File: config.mk
export PLATFORM = ihp-sg13g2
export DESIGN_NAME = qeciphy_tx_arbiter
export DESIGN_NICKNAME = d
export VERILOG_FILES = /design/src/rtl/qeciphy_tx_arbiter.sv
export SDC_FILE = /design/constraint.sdc
export NUM_CORES = 1
export LEC_CHECK = 0
export ABC_CLOCK_PERIOD_IN_PS = 1400
export BUFFER_PORTS_ARGS = -buffer_cell sg13g2_buf_2
export CORE_MARGIN = 25
export CORE_UTILIZATION = 35
export DETAILED_ROUTE_END_ITERATION = 8
export GPL_ROUTABILITY_DRIVEN = 0
export PLACE_DENSITY = 0.85
export SLEW_MARGIN = 20
export SYNTH_ARGS = -nofsm -noshare
export SYNTH_HDL_FRONTEND = slang
export SYNTH_SLANG_ARGS = --single-unit
File: constraint.sdc
create_clock -name ACLK -period 1.4 [get_ports ACLK]
set_clock_uncertainty 0.2 [all_clocks]
set_input_delay 0.07 -clock ACLK [delete_from_list [all_inputs] [get_ports ACLK]]
set_output_delay 0.07 -clock ACLK [all_outputs]
set_load 0.01 [all_outputs]
File: src/rtl/qeciphy_tx_arbiter.sv
// Round-robin arbiter that shares the QECIPHY TX AXI-Stream between NUM_REQ requesters, gated on link-ready.
// Latency: grant one edge after a request seen in IDLE; S_*->M_* data and M_TREADY->S_TREADY are combinational (zero added latency).
// Backpressure: M_TREADY passes straight to the granted S_TREADY only; a pending beat stays presented until it handshakes.
module qeciphy_tx_arbiter #(
    parameter int         NUM_REQ      = 4,
    parameter int         DATA_WIDTH   = 64,
    parameter int         MAX_BURST    = 16,
    parameter logic [3:0] LINK_UP_CODE = 4'b0100
) (
    input  logic                          ACLK,
    input  logic                          ARSTn,
    input  logic [NUM_REQ*DATA_WIDTH-1:0] S_TDATA,
    input  logic [NUM_REQ-1:0]            S_TVALID,
    output logic [NUM_REQ-1:0]            S_TREADY,
    output logic [DATA_WIDTH-1:0]         M_TDATA,
    output logic                          M_TVALID,
    input  logic                          M_TREADY,
    input  logic [3:0]                    STATUS,
    output logic [NUM_REQ-1:0]            GRANT,
    output logic                          BUSY
);

    localparam int         PTR_W     = $clog2(NUM_REQ);
    localparam logic [7:0] LAST_BEAT = 8'(MAX_BURST - 1);

    typedef enum logic {
        ST_IDLE  = 1'b0,
        ST_GRANT = 1'b1
    } state_t;

    state_t             state_q;
    state_t             state_d;
    logic [NUM_REQ-1:0] grant_q;
    // Index of the most recent winner; doubles as the granted index while in GRANT.
    logic [PTR_W-1:0]   last_ptr_q;
    logic [7:0]         beat_cnt_q;

    logic [PTR_W-1:0]   win_idx;
    logic               win_found;
    logic [PTR_W:0]     cand;
    logic               link_up;
    logic               g_vld;
    logic               accept;
    logic               release_grant;

    assign link_up = (STATUS == LINK_UP_CODE);
    assign g_vld   = S_TVALID[last_ptr_q];
    assign accept  = (state_q == ST_GRANT) && g_vld && M_TREADY;

    // Release: burst limit reached on an accepted beat, the owner went idle,
    // or the link dropped once no beat is left pending.
    assign release_grant = (accept && (beat_cnt_q == LAST_BEAT))
                         || !g_vld
                         || (!link_up && (!g_vld || accept));

    // Rotating search: first valid requester starting just after the last winner.
    always_comb begin
        win_found = 1'b0;
        win_idx   = last_ptr_q;
        cand      = '0;
        for (int k = 1; k <= NUM_REQ; k++) begin
            cand = {1'b0, last_ptr_q} + (PTR_W+1)'(k);
            if (cand >= (PTR_W+1)'(NUM_REQ)) begin
                cand = cand - (PTR_W+1)'(NUM_REQ);
            end
            if (!win_found && S_TVALID[cand[PTR_W-1:0]]) begin
                win_found = 1'b1;
                win_idx   = cand[PTR_W-1:0];
            end
        end
    end

    // Zero-latency datapath: route the granted requester to the PHY, quiet when idle.
    always_comb begin
        M_TDATA  = '0;
        M_TVALID = 1'b0;
        S_TREADY = '0;
        if (state_q == ST_GRANT) begin
            M_TDATA            = S_TDATA[last_ptr_q*DATA_WIDTH +: DATA_WIDTH];
            M_TVALID           = g_vld;
            S_TREADY[last_ptr_q] = M_TREADY;
        end
    end

    // Next-state: grant only with link up and a requester waiting; leave on any release condition.
    always_comb begin
        state_d = state_q;
        case (state_q)
            ST_IDLE:  if (link_up && win_found) state_d = ST_GRANT;
            ST_GRANT: if (release_grant)        state_d = ST_IDLE;
            default:                            state_d = ST_IDLE;
        endcase
    end

    // State register.
    always_ff @(posedge ACLK or negedge ARSTn) begin
        if (!ARSTn) begin
            state_q <= ST_IDLE;
        end else begin
            state_q <= state_d;
        end
    end

    // Grant vector, round-robin pointer and burst beat counter.
    always_ff @(posedge ACLK or negedge ARSTn) begin
        if (!ARSTn) begin
            grant_q    <= '0;
            last_ptr_q <= PTR_W'(NUM_REQ - 1);
            beat_cnt_q <= '0;
        end else if (state_q == ST_IDLE) begin
            if (link_up && win_found) begin
                grant_q    <= NUM_REQ'(1) << win_idx;
                last_ptr_q <= win_idx;
                beat_cnt_q <= '0;
            end
        end else begin
            if (accept) begin
                beat_cnt_q <= beat_cnt_q + 8'd1;
            end
            if (release_grant) begin
                grant_q <= '0;
            end
        end
    end

    assign GRANT = grant_q;
    assign BUSY  = (state_q == ST_GRANT);

endmodule
# Yosys cells after proc, flatten, opt, wreduce, memory -nomap -nowiden

Index checks and enable logic that the tools add are counted.
W data, S select, Z words.

Input bits: 267
Logic and storage cells: 88
Output and inout bits: 74
Flip-flop bits (word level): 15
Latch bits: 0
RAM bits: 0
Memories kept: 0
Memory bits (read-only): 0

Reduce and logical (&&, ||, !) cells: 21
Div/mod/pow operators: 0
Equality and inequality tests: 4
Multiply operators: 0
Bitwise gates (word level): 2
Shift operators: 2
Add/sub/neg operators: 9
Mux-type cells: 36
$lt $le $gt $ge: 10

Operator list:

| kind                  | count |
|---|---|
| $shiftx A256 B9 Y64   | 1 |
| $mux W64              | 1 |
| $mux W8               | 3 |
| $mux W2               | 8 |
| $mux W4               | 4 |
| $lt A2 B3 Y1 const B  | 5 |
| $mux W1               | 13 |
| $ge A3 B3 Y1 const B  | 4 |
| $bmux W1 S2           | 5 |
| $logic_and A1 B1 Y1   | 9 |
| $add A8 B1 Y8 const B | 1 |
| $eq A8 B4 Y1 const B  | 1 |
| $sub A2 B1 Y2 const B | 4 |
| $add A2 B2 Y3 const B | 2 |
| $reduce_and A2 Y1     | 3 |
| $logic_not A1 Y1      | 5 |
| $and A4 B4 Y4         | 1 |
| $eq A4 B3 Y1 const B  | 1 |
| $ne A2 B1 Y1 const B  | 2 |
| $shl A1 B2 Y4 const A | 1 |
| $add A2 B1 Y3 const B | 1 |
| $add A2 B3 Y3 const B | 1 |
| $logic_or A1 B1 Y1    | 3 |
| $demux W1 S2          | 1 |
| 4 further kinds       | 4 |

# Longest topological paths before layout

Gate-level depths: netlist of run 1.

Depth in word-level cells: 18
Mapped depth: 7
Depth with buffers taken out: 5

# Worst setup path after synthesis of run 1

Ideal clock, no wire load.

Kind: reg2reg
From: reg last_ptr_q[1]
To: reg beat_cnt_q[7]
Buffers on the path: 1
Slack: 0.160 ns
Period minus slack after synthesis: 1.240 ns
Cell stages (with the launch flop): 7
Arrival: 0.919 ns
Required time: 1.078 ns
Setup time: 0.122 ns
Cell sequence: dfrbpq_1 > buf_8 > mux4_1 > nor2b_2 > nand4_1 > xor2_1 > nor2_1

Cells in the longest elaborated chain, start to end: 18
Elaborated cells on any way between the ends: 42
Classes of those cells: 8 x add/sub; 4 x order compare; 1 x eq/ne; 18 x mux; 11 x reduce/logical

RTL lines:

| what                                                 | line   | text |
|---|---|---|
| start: declaration                                   | 35     | `logic [PTR_W-1:0] last_ptr_q;` |
| start signal: assignment                             | 108    | `last_ptr_q <= PTR_W'(NUM_REQ - 1);` |
| start signal: assignment                             | 113    | `last_ptr_q <= win_idx;` |
| $add A2 B1 Y3                                        | 62     | `cand = {1'b0, last_ptr_q} + (PTR_W+1)'(k);` |
| $ge A3 B3 Y1 / $sub A2 B1 Y2 (equally long branches) | 63, 64 |  |
| $mux W2                                              | 63     | `if (cand >= (PTR_W+1)'(NUM_REQ)) begin` |
| $bmux W1 S2                                          | 66     | `if (!win_found && S_TVALID[cand[PTR_W-1:0]]) begin` |
| $mux W1 (implied by the code)                        | 66     |  |
| $mux W1                                              | 66     |  |
| $logic_not A1 Y1                                     | 66     |  |
| $logic_and A1 B1 Y1                                  | 66     |  |
| [2 not listed]                                       | --     |  |
| $logic_and A1 B1 Y1                                  | 66     |  |
| $mux W1                                              | 66     |  |
| $logic_not A1 Y1                                     | 66     |  |
| $logic_and A1 B1 Y1                                  | 66     |  |
| $mux W1                                              | 66     |  |
| $logic_and A1 B1 Y1                                  | 111    | `if (link_up && win_found) begin` |
| $reduce_bool A2 Y1 (no source line)                  | --     |  |
| $reduce_and A2 Y1 (no source line) (*)               | --     |  |
| end signal: assignment                               | 118    | `beat_cnt_q <= beat_cnt_q + 8'd1;` |
| end: declaration                                     | 36     | `logic [7:0] beat_cnt_q;` |

Every way passes the cells marked *; elsewhere a longest branch is shown, timed or not. The select of a mux whose other input is x is not followed.
A chain may end at the register's enable or synchronous reset.

# Worst setup path in the final report of run 1

From: in STATUS[2]
To: reg grant_q[1] (netlist: GRANT[1])

Cells in the longest elaborated chain, start to end: 6
Elaborated cells on any way between the ends: 8
Classes of those cells: 2 x eq/ne; 6 x reduce/logical

RTL lines:

| what                                   | line | text |
|---|---|---|
| start: declaration                     | 18   | `input logic [3:0] STATUS,` |
| $eq A4 B3 Y1 (*)                       | 46   | `assign link_up = (STATUS == LINK_UP_CODE);` |
| $logic_not A1 Y1                       | 54   | `\|\| (!link_up && (!g_vld \|\| accept));` |
| $logic_and A1 B1 Y1                    | 54   |  |
| $logic_or A1 B1 Y1                     | 54   |  |
| $ne A2 B1 Y1 (no source line)          | --   |  |
| $reduce_and A2 Y1 (no source line) (*) | --   |  |
| end signal: assignment                 | 112  | `grant_q <= NUM_REQ'(1) << win_idx;` |
| end: declaration                       | 33   | `logic [NUM_REQ-1:0] grant_q;` |

Every way passes the cells marked *; elsewhere a longest branch is shown, timed or not.

==> results.py, run 1 <==
metrics = {
    "yosys": {
        "post_synth_inst_count": 255,
        "largest_family_of_logic_cells_by_synthesized_area": "multiplexers",
        "synth_sequential_area_ratio_pct": 15.2,
        "synth.area.top_cells": "sg13g2_mux4_1 (51%), sg13g2_dfrbpq_1 (15%), sg13g2_and2_1 (12%)",
        "yosysTopAreaCellShare_pct": 51.3,
        "synth_simple_gate_area_share_pct": 23.4,
        "synthMuxAreaShare_pct": 51.7,
        "ys_types": 30,
        "postSynthAreaPerCell_sq_um": 18.9,
        "yosys_register_bits": 15,
        "syn_area_sq_mm": 0.00483,
        "synth_fp_nets": 522,
        "synth-compound-area-share_pct": 4.24,
        "warning_count_from_the_yosys_run": 1,
        "synth-xor-area-share_pct": 0.301,
        "synth_top_area_cell": "sg13g2_mux4_1",
    },
    "run": {
        "maxCapViolCount": 0,
    },
    "setup_path": {
        "critical_path_cell_by_cell": "dlygate4sd3_1 -> buf_2 -> nand2b_2 -> nor4_2 -> buf_2 -> nand3b_1 -> nor2_1 -> a21o_1",
        "critical-path-max-stage-delay_ns": 0.36,
        "end_kind": "flip-flop",
        "timing.critical_path.required_ns": 1.26,
        "critical_path.most_common_cell": "sg13g2_buf_2",
        "cp_slowest_cell": "sg13g2_dlygate4sd3_1",
        "criticalPathCategory": "input port to flip-flop",
        "worstPathMaxFanout": 5,
        "timing.critical_path.arrival_ns": 1.23,
        "worst_setup_path_start_kind": "input port",
    },
    "placement": {
        "post-place-cells": 620,
        "detailedPlacementHpwl_um": 24300,
        "numPortBuffers": 340,
    },
    "power_and_ir_drop": {
        "power_frac_clock_pct": 5.7,
        "irDropWorstVdd_mv": 10.2,
        "p_seq_share_pct": 18.4,
        "power.static_leakage_nw": 377,
        "powerDensity_mw_per_mm2": 493,
        "power.switching_fraction_pct": 29.5,
        "switchingPower_mw": 1.24,
        "power_frac_comb_pct": 75.9,
        "internal_power_mw": 2.96,
    },
    "sta": {
        "drv_fanout": 0,
        "final.period_utilization_pct": 97.4,
        "drv_slew": 0,
        "setup_viol_count_final": 0,
        "fmax_ghz": 0.733,
        "rsz0062_at_grt": "yes",
        "finalSetupTns_ns": 0,
        "final.min_clock_period_ns": 1.36,
        "final-hold-violation-count": 0,
        "max-slew-margin-rel_pct": 89.1,
        "worst_pin_slew_ns": 0.274,
    },
    "hold_path": {
        "worstHoldPathType": "input port to flip-flop",
    },
    "clock_tree": {
        "clk_latency_ns": 0.18,
        "cts.sinks": 15,
        "htree_num_levels": 2,
        "cts_tree": "built",
        "ctsRootBufferMaster": "sg13g2_buf_4",
        "clk_pin_slew_worst_paths_ns": 0.04,
        "clock_tree.buffer_depth": 2,
        "tritoncts_buffer_count": 5,
    },
    "floorplan": {
        "floorplan.core_area_sq_mm": 0.0132,
        "design.die.area_sq_mm": 0.0280,
        "tap-cell-count": 0,
        "die_w_um": 167,
        "floorplan.rows": 30,
        "die_h_um": 167,
        "initial_utilization_pct": 36.5,
        "io_pins": 341,
    },
    "status": {
        "run_status": "completed",
    },
    "drt": {
        "wirelength_um": 26800,
        "post_drt_wl_per_cell_um": 42.1,
        "drc_errors": 0,
        "total_via_count_after_detailed_routing": 3811,
        "detail_route.vias_per_cell": 5.98,
        "dr.first_iter.drc_count": 229,
        "drt-pass1-iter-count": 4,
        "drtAntennaViolNets": 0,
    },
    "cells_and_area": {
        "mostFrequentLayoutCells": "sg13g2_buf_2 (359), sg13g2_mux4_1 (65), sg13g2_and2_1 (65)",
        "layout.core_utilization_pct": 64.5,
        "filler_instances": 642,
        "final_common_cell": "sg13g2_buf_2",
        "layout.nets": 905,
        "flow.area_growth_from_synthesis_pct": 76.7,
        "drive_gt1_share_pct": 60.6,
        "antennaDiodeCount": 0,
        "layoutNonFillerInstCount": 637,
    },
    "global_routing": {
        "grt_antenna_before_repair": 0,
        "number_of_global_route_vias_before_repair": 3918,
        "grt_first_pass_wirelength_um": 36100,
        "global_route.usage.total_pct": 12.2,
        "grt_start_max_net_pins": 9,
        "grt_residual_overflow": 0,
    },
}
## worst paths after layout
kind / startpoint / to / slack (ns) / cells past startpoint
max in group asynchronous: ARSTn / beat_cnt_q[5] / 0.40 / 3
setup reg to reg: last_ptr_q[1] / beat_cnt_q[7] / 0.06 / 6
setup / recovery: STATUS[2] / GRANT[1] / 0.04 / 8
min in group asynchronous: ARSTn / beat_cnt_q[0] / 0.29 / 2
hold / removal: M_TREADY / BUSY / 0.03 / 5
hold reg to reg: GRANT[3] / GRANT[3] / 0.11 / 1
## power by group through the flow
| stage | Combinational [mW] | Sequential, mW | Clock (mW) |
|---|---|---|---|
| after floorplan | 2.20 | 0.742 | 0 |
| after global placement | 2.84 | 0.776 | 0 |
| after detailed placement | 2.93 | 0.781 | 0 |
| after CTS | 3.00 | 0.784 | 0.243 |
| after global routing | 3.35 | 0.784 | 0.268 |
| final | 3.19 | 0.775 | 0.238 |
## Yosys cell counts (all sizes together)
cell type  number
nand3           9
and2           65
nand2          11
o21ai          12
nor3            5
and4            1
mux4           65
nor2b           2
a21oi           5
nor2           12
nand2b          4
a21o            4
dfrbpq         15
and3            1
xor2            1
mux2            1
inv             3
nand3b          1
or2             5
nor4            3
nand4           1
buf            26
or3             3
## per-layer routing
layer / up-vias / GRT usage (%) / share of wire [%] / wire, um
Metal5: - / 0 / 0 / 0
Metal4: 0 / 1.48 / 5.5 / 1490
Metal3: 168 / 19.7 / 46 / 12300
Metal2: 1807 / 29.0 / 48 / 13000
Metal1: 1836 / - / - / -
## logic make-up after synthesis
kind of cell,count (synthesis)
buf+inv,29
flops,15
simple gates,123
compound gates,21
xor+xnor,1
mux,66
## final cells by class
| class | instances | area [sq um] | area share [%] |
|---|---|---|---|
| flip-flops and latches | 15 | 738 | 8.65 |
| inverters | 3 | 16.3 | 0.191 |
| multi-input cells | 211 | 3840 | 45.0 |
| clock inverters | 1 | 5.44 | 0.0638 |
| clock buffers | 5 | 72.6 | 0.850 |
| repair buffers | 402 | 3860 | 45.2 |
## worst max-delay path: cells and delay by family
kind,cells,cell delay (ns)
AOI/OAI and AO/OA,1,0.08
buffers and inverters,3,0.58
and+or+nand+nor,4,0.49
## flip-flops by register name, summed over array words and instances, names as in the netlist
register    count
beat_cnt_q      8
GRANT           4
last_ptr_q      2
BUSY            1
## stage by stage
| stage | area [sq um] | power, mW | worst slack [ns] | hold slack, ns |
|---|---|---|---|---|
| after floorplan | 4830 | 2.95 | 0.160 | -0.0330 |
| after global placement | 8150 | 3.62 | 0.0837 | 0.102 |
| after detailed placement | 8150 | 3.71 | 0.0353 | 0.106 |
| after CTS | 8340 | 4.03 | 0.00489 | 0.0346 |
| after global routing | 8530 | 4.40 | -0.0352 | 0.0658 |
| final | 8530 | 4.21 | 0.0365 | 0.0300 |
## timing repair
item                       CTS  global route
pin swaps                    0             4
hold buffers                 2             0
setup endpoints to repair   64            76
setup buffers                0             9
resized for setup           20            19
hold endpoints to repair     8             0
Power figures use the tool's default switching activity.
==> run 2: changes to the inputs <==
- ABC_CLOCK_PERIOD_IN_PS: 1400 -> 1700
- clock period: 1.4 -> 1.7 ns (I/O delays scaled with it)
==> results.py, run 2 (same netlist as run 1, synthesis figures left out) <==
metrics = {
    "global_routing": {
        "grt_residual_overflow": 0,
        "gr-usage-metal4_pct": 0.508,
        "gr-usage-metal2_pct": 28.8,
        "number_of_global_route_vias_before_repair": 3909,
        "grt_antenna_before_repair": 0,
        "global_route.usage.total_pct": 11.9,
        "busiest_layer": "Metal2",
        "global_route.usage.metal3_pct": 19.5,
        "grt_first_pass_wirelength_um": 35600,
        "grt_start_max_net_pins": 9,
    },
    "clock_tree": {
        "htree_num_levels": 2,
        "ctsRootBufferMaster": "sg13g2_buf_4",
        "cts_tree": "built",
        "cts.sinks": 15,
        "clk_pin_slew_worst_paths_ns": 0.04,
        "clock_tree.buffer_depth": 2,
        "tritoncts_buffer_count": 5,
        "clk_latency_ns": 0.18,
    },
    "setup_path": {
        "cp_slowest_cell": "sg13g2_mux4_1",
        "worstPathMaxFanout": 8,
        "timing.rr.start": "BUSY",
        "critical_path.n_buffers_inverters": 3,
        "worst-r2r-cell-count": 4,
        "regToRegSetupSlack_ns": 0.27,
        "worst_setup_path_start_kind": "flip-flop",
        "timing.critical_path.arrival_ns": 1.34,
        "path_depth": 5,
        "criticalPathCategory": "flip-flop to output port",
        "critical-path-max-stage-delay_ns": 0.28,
        "reg2reg_to": "GRANT[0]",
        "timing.critical_path.required_ns": 1.41,
        "crit_path_leading_delay_family": "buffers and inverters",
        "end_kind": "output port",
        "critical_path_cell_by_cell": "buf_2 -> buf_2 -> mux4_1 -> and2_1 -> buf_2",
        "critical_path.most_common_cell": "sg13g2_buf_2",
    },
    "placement": {
        "post-place-cells": 610,
        "dpl_cell_area_sq_mm": 0.00801,
        "numPortBuffers": 340,
        "detailedPlacementHpwl_um": 23900,
    },
    "hold_path": {
        "min_path_cells": 4,
        "hold_path.startpoint": "STATUS[2]",
        "worstHoldPathType": "input port to flip-flop",
        "min_delay_worst_endpoint": "beat_cnt_q[7]",
    },
    "power_and_ir_drop": {
        "power.static_leakage_nw": 390,
        "irDropWorstVdd_mv": 4.49,
        "powerDensity_mw_per_mm2": 393,
        "finalPower_mw": 3.19,
    },
    "floorplan": {
        "initial_utilization_pct": 36.5,
        "die_w_um": 167,
        "die_h_um": 167,
        "floorplan.core_area_sq_mm": 0.0132,
        "io_pins": 341,
        "tap-cell-count": 0,
        "floorplan.rows": 30,
        "design.die.area_sq_mm": 0.0280,
    },
    "sta": {
        "fmax_ghz": 0.615,
        "drv_slew": 0,
        "final-hold-violation-count": 0,
        "max-slew-margin-rel_pct": 83.9,
        "worst_pin_slew_ns": 0.405,
        "finalSetupTns_ns": 0,
        "final.min_clock_period_ns": 1.63,
        "drv_fanout": 0,
        "setup_viol_count_final": 0,
        "rsz0062_at_grt": "no",
        "final.period_utilization_pct": 95.6,
    },
    "run": {
        "maxCapViolCount": 0,
    },
    "cells_and_area": {
        "top_reg_by_flops": "beat_cnt_q",
        "final_common_cell": "sg13g2_buf_2",
        "layout.core_utilization_pct": 61.3,
        "final_design_area_no_fill_sq_mm": 0.00811,
        "drive_gt1_share_pct": 59.0,
        "layout.nets": 885,
        "largest_register_ff_count": 8,
        "mostFrequentLayoutCells": "sg13g2_buf_2 (354), sg13g2_mux4_1 (65), sg13g2_and2_1 (65)",
        "flow.area_growth_from_synthesis_pct": 68.0,
        "antennaDiodeCount": 0,
        "layoutNonFillerInstCount": 617,
    },
    "drt": {
        "wirelength_um": 26000,
        "drt-pass1-iter-count": 4,
        "post_drt_wl_per_cell_um": 42.2,
        "drc_errors": 0,
        "drtAntennaViolNets": 0,
        "dr.first_iter.drc_count": 264,
        "total_via_count_after_detailed_routing": 3698,
        "detail_route.vias_per_cell": 5.99,
    },
    "status": {
        "run_status": "completed",
    },
}
run 2: changes by cell type in the layout (fill, tap and decap cells not counted):
cell	previous run	this run
sg13g2_dfrbpq_2	2	0
sg13g2_dlygate4sd3_1	2	1
sg13g2_dfrbpq_1	13	15
sg13g2_buf_1	25	26
sg13g2_buf_16	3	0
sg13g2_buf_2	359	354
sg13g2_buf_8	7	1
sg13g2_buf_4	11	5
run 2: final cells by class:
type | count | area (sq um)
Clock inverter | 1 | 5.44
Timing Repair Buffer | 382 | 3440
Clock buffer | 5 | 72.6
Sequential cell | 15 | 735
Fill cell | 691 | 5110
Multi-Input combinational cell | 211 | 3840
Inverter | 3 | 16.3
run 2: worst register-to-register path: stages, from the launching register on:
cell and delay (ns):
sg13g2_dfrbpq_1 0.26, sg13g2_nor4_2 0.40, sg13g2_nand3b_1 0.24, sg13g2_nor2_1 0.13, sg13g2_a21o_1 0.09
run 2: routing by layer:
| metal | wire length [um] | vias up |
|---|---|---|
| Metal1 | - | 1790 |
| Metal2 | 12700 | 1760 |
| Metal3 | 12200 | 148 |
| Metal4 | 1180 | 0 |
| Metal5 | 0 | - |
run 2: how the worst max path moves through the flow:
stage | start | endpoint | slack (ns)
after floorplan | last_ptr_q[1] | M_TDATA[55] | 0.46
after global placement | last_ptr_q[1] | M_TDATA[14] | 0.29
after detailed placement | last_ptr_q[1] | M_TDATA[14] | 0.23
after CTS | last_ptr_q[1] | M_TDATA[14] | 0.02
after global routing | BUSY | M_TDATA[38] | 0.003
final | last_ptr_q[1] | M_TDATA[24] | 0.07
run 2: per-stage QoR:
stage                     worst slack [ns]  hold WS, ns
after floorplan                      0.457      -0.0180
after global placement               0.285       0.0999
after detailed placement             0.234        0.103
after CTS                           0.0245       0.0273
after global routing               0.00302       0.0378
final                               0.0749       0.0319
run 2: report_power, final:
part	internal, mW	total (mW)	switching [mW]
Combinational	1.53	2.36	0.832
Clock	0.109	0.194	0.0841
Sequential	0.580	0.638	0.0579
Total	2.22	3.19	0.974
run 2: what timing repair did:
action	4_1_cts	5_1_grt
setup endpoints to repair	0	17
hold buffers	1	0
hold endpoints to repair	4	0
setup buffers	0	0
gates resized for setup	0	4
==> run 3: changes to the inputs <==
- RECOVER_POWER: unset -> 100
==> results.py, run 3 (same netlist as run 1, synthesis figures left out) <==
metrics = {
    "clock_tree": {
        "cts_tree": "built",
        "cts_post_setup_buffers_inserted": 0,
        "clk_latency_ns": 0.18,
        "cts.sinks": 15,
        "htree_num_levels": 2,
        "clock_tree.buffer_depth": 2,
        "ctsRootBufferMaster": "sg13g2_buf_4",
        "tritoncts_buffer_count": 5,
        "clk_pin_slew_worst_paths_ns": 0.04,
    },
    "cells_and_area": {
        "largest_register_ff_count": 8,
        "drive_gt1_share_pct": 48.6,
        "final_common_cell": "sg13g2_buf_2",
        "mostFrequentLayoutCells": "sg13g2_buf_2 (292), sg13g2_buf_1 (88), sg13g2_mux4_1 (65), sg13g2_and2_1 (65), sg13g2_dfrbpq_1 (15)",
        "layout.nets": 885,
        "flow.area_growth_from_synthesis_pct": 65.5,
        "final_design_area_no_fill_sq_mm": 0.00799,
        "antennaDiodeCount": 0,
        "top_reg_by_flops": "beat_cnt_q",
    },
    "power_and_ir_drop": {
        "power_frac_clock_pct": 6.2,
        "power_frac_comb_pct": 73.6,
        "internal_power_mw": 2.19,
        "p_seq_share_pct": 20.2,
        "switchingPower_mw": 0.965,
        "powerDensity_mw_per_mm2": 395,
        "finalPower_mw": 3.16,
        "irDropWorstVdd_mv": 5.78,
        "power.switching_fraction_pct": 30.6,
        "power.static_leakage_nw": 387,
    },
    "drt": {
        "wirelength_um": 25900,
        "drtAntennaViolNets": 0,
        "dr.first_iter.drc_count": 208,
        "total_via_count_after_detailed_routing": 3693,
        "drc_errors": 0,
        "drt-pass1-iter-count": 4,
        "detail_route.vias_per_cell": 5.99,
        "post_drt_wl_per_cell_um": 42.0,
    },
    "placement": {
        "numPortBuffers": 340,
        "detailedPlacementHpwl_um": 23900,
        "dpl_cell_area_sq_mm": 0.00801,
    },
    "sta": {
        "setup_viol_count_final": 0,
        "drv_slew": 0,
        "fmax_ghz": 0.617,
        "worst_pin_slew_ns": 0.378,
        "rsz0062_at_grt": "no",
        "hold-worst-slack_ns": 0.0243,
        "final-hold-violation-count": 0,
        "max-slew-margin-rel_pct": 84.9,
        "drv_fanout": 0,
        "final.min_clock_period_ns": 1.62,
        "final.period_utilization_pct": 95.3,
        "finalSetupTns_ns": 0,
    },
    "status": {
        "run_status": "completed",
    },
    "setup_path": {
        "reg2reg_to": "beat_cnt_q[6]",
        "timing.rr.start": "last_ptr_q[1]",
        "worst-r2r-cell-count": 5,
        "end_kind": "output port",
        "worstPathMaxFanout": 8,
        "timing.critical_path.arrival_ns": 1.33,
        "worst_setup_path_start_kind": "flip-flop",
        "regToRegSetupSlack_ns": 0.22,
        "timing.critical_path.required_ns": 1.41,
        "criticalPathCategory": "flip-flop to output port",
    },
    "floorplan": {
        "design.die.area_sq_mm": 0.0280,
        "die_h_um": 167,
        "floorplan.rows": 30,
        "initial_utilization_pct": 36.5,
        "floorplan.core_area_sq_mm": 0.0132,
        "die_w_um": 167,
        "tap-cell-count": 0,
        "io_pins": 341,
    },
    "hold_path": {
        "hold_path.startpoint": "STATUS[2]",
        "min_delay_worst_endpoint": "beat_cnt_q[7]",
        "min_path_cells": 4,
        "worstHoldPathType": "input port to flip-flop",
    },
    "global_routing": {
        "grt_residual_overflow": 0,
        "grt_antenna_before_repair": 0,
        "number_of_global_route_vias_before_repair": 3909,
        "global_route.usage.total_pct": 11.9,
        "grt_start_max_net_pins": 9,
        "grt_first_pass_wirelength_um": 35600,
    },
    "run": {
        "maxCapViolCount": 0,
    },
}
run 3: cell types whose count changed in the layout (fill, tap and decap cells not counted):
cell | previous run | this run
sg13g2_buf_2 | 354 | 292
sg13g2_buf_1 | 26 | 88
sg13g2_nor2_1 | 11 | 12
sg13g2_nor2b_1 | 1 | 2
sg13g2_nor2b_2 | 1 | 0
sg13g2_nor2_2 | 1 | 0
run 3: timing repair:
action                                 4_1_cts  5_1_grt
resized for setup                            0        4
hold buffers                                 1        0
setup endpoints to repair                    0       17
endpoints found under the hold margin        4        0
run 3: worst max path at each step:
| stage | slack [ns] | end | startpoint | cells after the start |
|---|---|---|---|---|
| 2_1_floorplan | 0.46 | M_TDATA[55] | last_ptr_q[1] | 5 |
| 3_3_place_gp | 0.29 | M_TDATA[14] | last_ptr_q[1] | 5 |
| 3_5_place_dp | 0.23 | M_TDATA[14] | last_ptr_q[1] | 5 |
| 4_1_cts | 0.02 | M_TDATA[14] | last_ptr_q[1] | 5 |
| 5_1_grt | 0.003 | M_TDATA[38] | BUSY | 6 |
| 6_report | 0.08 | M_TDATA[24] | last_ptr_q[1] | 5 |
run 3: layout make-up:
class | count | area, sq um
clock buffer | 5 | 72.6
sequential | 15 | 735
fill | 727 | 5230
clock inverter | 1 | 5.44
timing repair buffer | 382 | 3330
multi-input combinational | 211 | 3840
inverter | 3 | 16.3
run 3: worst max-delay path, stage by stage, from the launching register on:
cell and delay (ns):
sg13g2_dfrbpq_1 0.27, sg13g2_buf_2 0.18, sg13g2_buf_2 0.24, sg13g2_mux4_1 0.28, sg13g2_and2_1 0.09, sg13g2_buf_2 0.09
run 3: metal layers:
| metal | routed length [um] | global-route usage [%] | share of wire [%] |
|---|---|---|---|
| Metal5 | 5 | 0 | 0.019 |
| Metal4 | 1050 | 0.508 | 4.0 |
| Metal3 | 12300 | 19.5 | 47 |
| Metal2 | 12600 | 28.8 | 48 |
run 3: stage by stage:
stage,setup slack [ns],instances,utilization (%)
6_report,0.0803,617,60.4
3_5_place_dp,0.234,610,60.6
3_3_place_gp,0.285,610,60.6
4_1_cts,0.0245,617,61.3
2_1_floorplan,0.457,255,-
5_1_grt,0.00302,617,60.4
run 3: power groups by stage:
stage	clock (mW)	combinational, mW	sequential [mW]
floorplan	0	1.81	0.611
global placement	0	2.26	0.641
detailed placement	0	2.33	0.647
CTS	0.199	2.34	0.642
global route	0.218	2.44	0.651
finish	0.195	2.32	0.638
